==> src/rtl/mc_control_fsm.sv <==
// mc_control_fsm: multi-cycle MIPS-subset control unit with retired counter and sticky illegal flag
module mc_control_fsm #(
  parameter int CNT_W = 32
) (
  input  logic             clk,
  input  logic             reset,
  input  logic [5:0]       opcode,
  output logic             pc_write,
  output logic             pc_write_cond,
  output logic             i_or_d,
  output logic             mem_read,
  output logic             mem_write,
  output logic             ir_write,
  output logic             mem_to_reg,
  output logic             reg_dst,
  output logic             reg_write,
  output logic             alu_src_a,
  output logic [1:0]       alu_src_b,
  output logic [1:0]       alu_op,
  output logic [1:0]       pc_source,
  output logic [3:0]       state,
  output logic [CNT_W-1:0] retired,
  output logic             illegal
);
  typedef enum logic [3:0] {
    FETCH  = 4'd0,  DECODE = 4'd1,  MEMADR = 4'd2,  MEMRD  = 4'd3,
    MEMWB  = 4'd4,  MEMWR  = 4'd5,  EXEC   = 4'd6,  ALUWB  = 4'd7,
    BRANCH = 4'd8,  JUMP   = 4'd9,  ADDIEX = 4'd10, ADDIWB = 4'd11
  } state_t;
  state_t st, nxt;
  logic pw, pwc, mw, irw, rw, bad, done;
  assign state = st;
  assign pc_write = pw & ~reset;
  assign pc_write_cond = pwc & ~reset;
  assign mem_write = mw & ~reset;
  assign ir_write = irw & ~reset;
  assign reg_write = rw & ~reset;
  assign done = st inside {MEMWB, MEMWR, ALUWB, BRANCH, JUMP, ADDIWB};
  // state register, retired counter and sticky illegal flag
  always_ff @(posedge clk) begin
    if (reset) begin
      st <= FETCH;
      retired <= '0;
      illegal <= 1'b0;
    end else begin
      st <= nxt;
      retired <= done ? retired + 1'b1 : retired;
      illegal <= illegal | bad;
    end
  end
  // Moore output decode from state; opcode only steers the next state
  always_comb begin
    nxt = FETCH;
    bad = 1'b0;
    pw = 1'b0;
    pwc = 1'b0;
    mw = 1'b0;
    irw = 1'b0;
    rw = 1'b0;
    i_or_d = 1'b0;
    mem_read = 1'b0;
    mem_to_reg = 1'b0;
    reg_dst = 1'b0;
    alu_src_a = 1'b0;
    alu_src_b = 2'b00;
    alu_op = 2'b00;
    pc_source = 2'b00;
    case (st)
      FETCH: begin
        mem_read = 1'b1;
        irw = 1'b1;
        alu_src_b = 2'b01;
        pw = 1'b1;
        nxt = DECODE;
      end
      DECODE: begin
        alu_src_b = 2'b11;
        case (opcode)
          6'b100011, 6'b101011: nxt = MEMADR;
          6'b000000: nxt = EXEC;
          6'b000100: nxt = BRANCH;
          6'b000010: nxt = JUMP;
          6'b001000: nxt = ADDIEX;
          default: bad = 1'b1;
        endcase
      end
      MEMADR: begin
        alu_src_a = 1'b1;
        alu_src_b = 2'b10;
        nxt = (opcode == 6'b100011) ? MEMRD : MEMWR;
      end
      MEMRD: begin
        mem_read = 1'b1;
        i_or_d = 1'b1;
        nxt = MEMWB;
      end
      MEMWB: begin
        rw = 1'b1;
        mem_to_reg = 1'b1;
      end
      MEMWR: begin
        mw = 1'b1;
        i_or_d = 1'b1;
      end
      EXEC: begin
        alu_src_a = 1'b1;
        alu_op = 2'b10;
        nxt = ALUWB;
      end
      ALUWB: begin
        rw = 1'b1;
        reg_dst = 1'b1;
      end
      BRANCH: begin
        alu_src_a = 1'b1;
        alu_op = 2'b01;
        pwc = 1'b1;
        pc_source = 2'b01;
      end
      JUMP: begin
        pw = 1'b1;
        pc_source = 2'b10;
      end
      ADDIEX: begin
        alu_src_a = 1'b1;
        alu_src_b = 2'b10;
        nxt = ADDIWB;
      end
      ADDIWB: rw = 1'b1;
      default: nxt = FETCH;
    endcase
  end
endmodule

==> config.mk <==
export PLATFORM = ihp-sg13g2
export DESIGN_NAME = mc_control_fsm
export DESIGN_NICKNAME = d
export VERILOG_FILES = /design/src/rtl/mc_control_fsm.sv
export SDC_FILE = /design/constraint.sdc
export NUM_CORES = 1
export LEC_CHECK = 0
export BUFFER_PORTS_ARGS = -buffer_cell sg13g2_buf_2
export CAP_MARGIN = 20
export CORE_UTILIZATION = 25
export CTS_CLUSTER_DIAMETER = 120
export DETAILED_ROUTE_END_ITERATION = 7
export GPL_TIMING_DRIVEN = 0
export PLACE_DENSITY_LB_ADDON = 0.08
export SKIP_CTS_REPAIR_TIMING = 1
export SLEW_MARGIN = 20
export SYNTH_ARGS = -nofsm -noshare
export SYNTH_HDL_FRONTEND = slang
export SYNTH_SLANG_ARGS = --single-unit
==> constraint.sdc <==
create_clock -name clk -period 1.18 [get_ports clk]
set_input_delay 0.059 -clock clk [delete_from_list [all_inputs] [get_ports clk]]
set_output_delay 0.059 -clock clk [all_outputs]
set_load 0.05 [all_outputs]
==> impl_metrics.yaml <==
finish:
  area_growth_pct: 41.6
  multiInputGateArea_um2: 1980
  final_nets: 394
  n_fill_cell: 1008
  final_cell_area_um2: 5510
  drive_gt1_share_pct: 30.8
  fin_util_pct: 36.6
  antenna_cells: 0
  register_area_um2: 1840
yosys:
  yosysTopAreaCell: "dfrbpq_1"
  syn_area_um2: 3890
  synth_top_area_share_pct: 46.6
  yosys_warnings: 1
  syn_inst: 247
  avgSynthCellArea_um2: 15.7
  synth_seq_cells: 37
  synth-seq-area-share_pct: 46.6
  synthTopCellsByCount: "37 x dfrbpq_1, 33 x nor2_1, 17 x nand2_1, 17 x o21ai_1"
  synth_cell_type_count: 29
  ys.flop_type: "dfrbpq_1"
  synthTopCellsByArea: "dfrbpq_1 47%, nor2_1 6.2%, xor2_1 6.0%"
  synth.most_common_cell: "dfrbpq_1"
critical_path:
  startpoint: "state[2]"
  reg2reg_to: "retired[28]"
  arrival_ns: 1.56
  worst_r2r_path_depth: 11
  worstPathMaxFanout: 8
  regToRegSetupSlack_ns: -0.27
  critPathCapture: "retired[28]"
  crit_path_end_kind: "flip-flop"
  critical_path_class: "reg2reg"
  cp.required_ns: 1.28
  critPathLaunchType: "flip-flop"
  rr_startpoint: "state[2]"
clock_tree:
  cts_tree: "built"
  worstSkewPairLatency_ns: 0.23
  path_clk_slew_ns: 0.04
  cts_buffer_depth: 2
  cts_root_buffer: "buf_4"
  h-tree-depth: 3
  cts.sinks: 37
  cts_inserted_buffers: 9
timing:
  finalHoldViolations: 0
  max_slew_margin_pct: 91.0
  fin_crit_ns: 1.45
  finalMaxSlewViolations: 0
  fin_skew_ns: 0.00603
  period_share_pct: 123
  grt_setup_unrepaired: "true"
  drv_fanout: 0
  setup_ws_ns: -0.273
  fmax_mhz: 688
  setup_violations: 32
  worstMarginPinSlew_ns: 0.225
  finalSetupTns_ns: -4.70
floorplanning:
  initial_utilization_pct: 25.9
  rows: 32
  die_area_um2: 25500
  io_pins: 61
  die_h_um: 160
  dieWidth_um: 160
  n_tap_cell: 0
  core_um2: 15000
pwr:
  p_leak_nw: 618
  ir_drop_v: 0.00430
  p_per_area_nw_per_um2: 456
flow_run:
  cap_violations: 0
global_route:
  grt_overflow_total: 0
  busiest_layer: "Metal2"
  use_metal3_pct: 8.03
  grt_pass1_wl_um: 13800
  grt.metal2_usage_pct: 12.0
  grt_antenna_before_repair: 0
  grt_pass1_vias: 2047
  grtUsageTotal_pct: 4.89
  grt.metal4_usage_pct: 0
  grt_max_degree: 9
placement:
  hpwl_um: 6990
  post_dp_cell_area_um2: 4870
  dp_slack_ns: -0.830
  place_congestion: 0.522
  portBuffers: 59
detailed_routing:
  drtIter0Drc: 86
  wirelength_um: 9070
  firstDrtPassIters: 4
  num_vias: 2050
  drtAntennaViolNets: 0
  avgViaCountPerCell: 5.26
  routedWlPerCell_um: 23.3
  remaining_drc_errors: 0
min_path:
  hp-class: "in2reg"
outcome:
  failed_checks: "setup timing"
  status: "finished, violations left"
[per-layer routing]
layer / vias up / wire [um]
Metal1: 1125 / -
Metal2: 907 / 4780
Metal3: 18 / 4210
Metal4: 0 / 80
Metal5: - / 0
[stage by stage]
step | total power [W] | instances | hold WS [ns]
after detailed placement | 0.00188 | 354 | 0.292
final | 0.00251 | 390 | 0.0581
after global routing | 0.00262 | 390 | 0.0530
after global placement | 0.00187 | 342 | 0.287
after floorplan | 0.00182 | 283 | 0.216
after CTS | 0.00252 | 369 | 0.0544
[worst min-delay path by stage]
stage                         start       end  slack, ns  depth (start not counted)
after floorplan           opcode[4]  state[3]       0.22                          3
after global placement      illegal   illegal       0.29                          2
after detailed placement    illegal   illegal       0.29                          2
after CTS                 opcode[4]  state[3]       0.05                          4
after global routing          reset  state[2]       0.05                          2
final                         reset  state[2]       0.06                          2
[flip-flops by register name, summed over array words and instances (netlist names)]
signal / flops
state: 4
illegal: 1
retired: 32
[where the power goes]
part	internal, W	switching [W]
registers	0.00170	0.00000381
logic	0.0000630	0.000112
clock network	0.000316	0.000313
total	0.00208	0.000428
[worst max-delay path, cell delays in order (launching register included)]
cell,delay [ns]
dfrbpq_2,0.21
buf_8,0.08
xnor2_1,0.14
nor4_2,0.15
buf_2,0.13
nand4_1,0.10
buf_2,0.12
buf_8,0.08
buf_16,0.07
buf_16,0.07
o21ai_1,0.09
a21oi_1,0.08
[cell type report]
type                    count  share of cell area [%]
multi-input cells         188                    35.9
flip-flops and latches     37                    33.4
repair buffers             93                    18.6
tie cells                  37                    4.88
plain buffers              14                    3.49
clock buffers              12                    2.77
inverters                   6                   0.593
clock inverters             3                   0.297
[layout by cell type, fill, tap and decap left out, types with 3 or more instances in the layout]
cell	n
buf_2	50
tiehi	37
buf_1	35
nor2_1	29
dfrbpq_1	21
buf_4	20
o21ai_1	17
a21oi_1	16
xor2_1	16
dfrbpq_2	16
nand2_1	15
buf_8	12
nand3_1	12
or3_1	11
nor3_1	10
nand4_1	10
inv_1	9
xnor2_1	7
nor2_2	4
nor4_2	4
and3_1	4
nand2b_2	3
nand2b_1	3
nor2b_2	3
or2_1	3
and2_1	3
[kinds of logic after synthesis]
family,count (synthesis),share of synthesized area (%)
AO/OA/AOI/OAI,36,8.63
XOR/XNOR,23,8.59
AND/OR/NAND/NOR,127,30.7
other,1,0.187
flip-flops,37,46.6
buffers and inverters,21,4.34
multiplexers,2,0.933
Note: power is estimated with default switching activity, not from simulation.
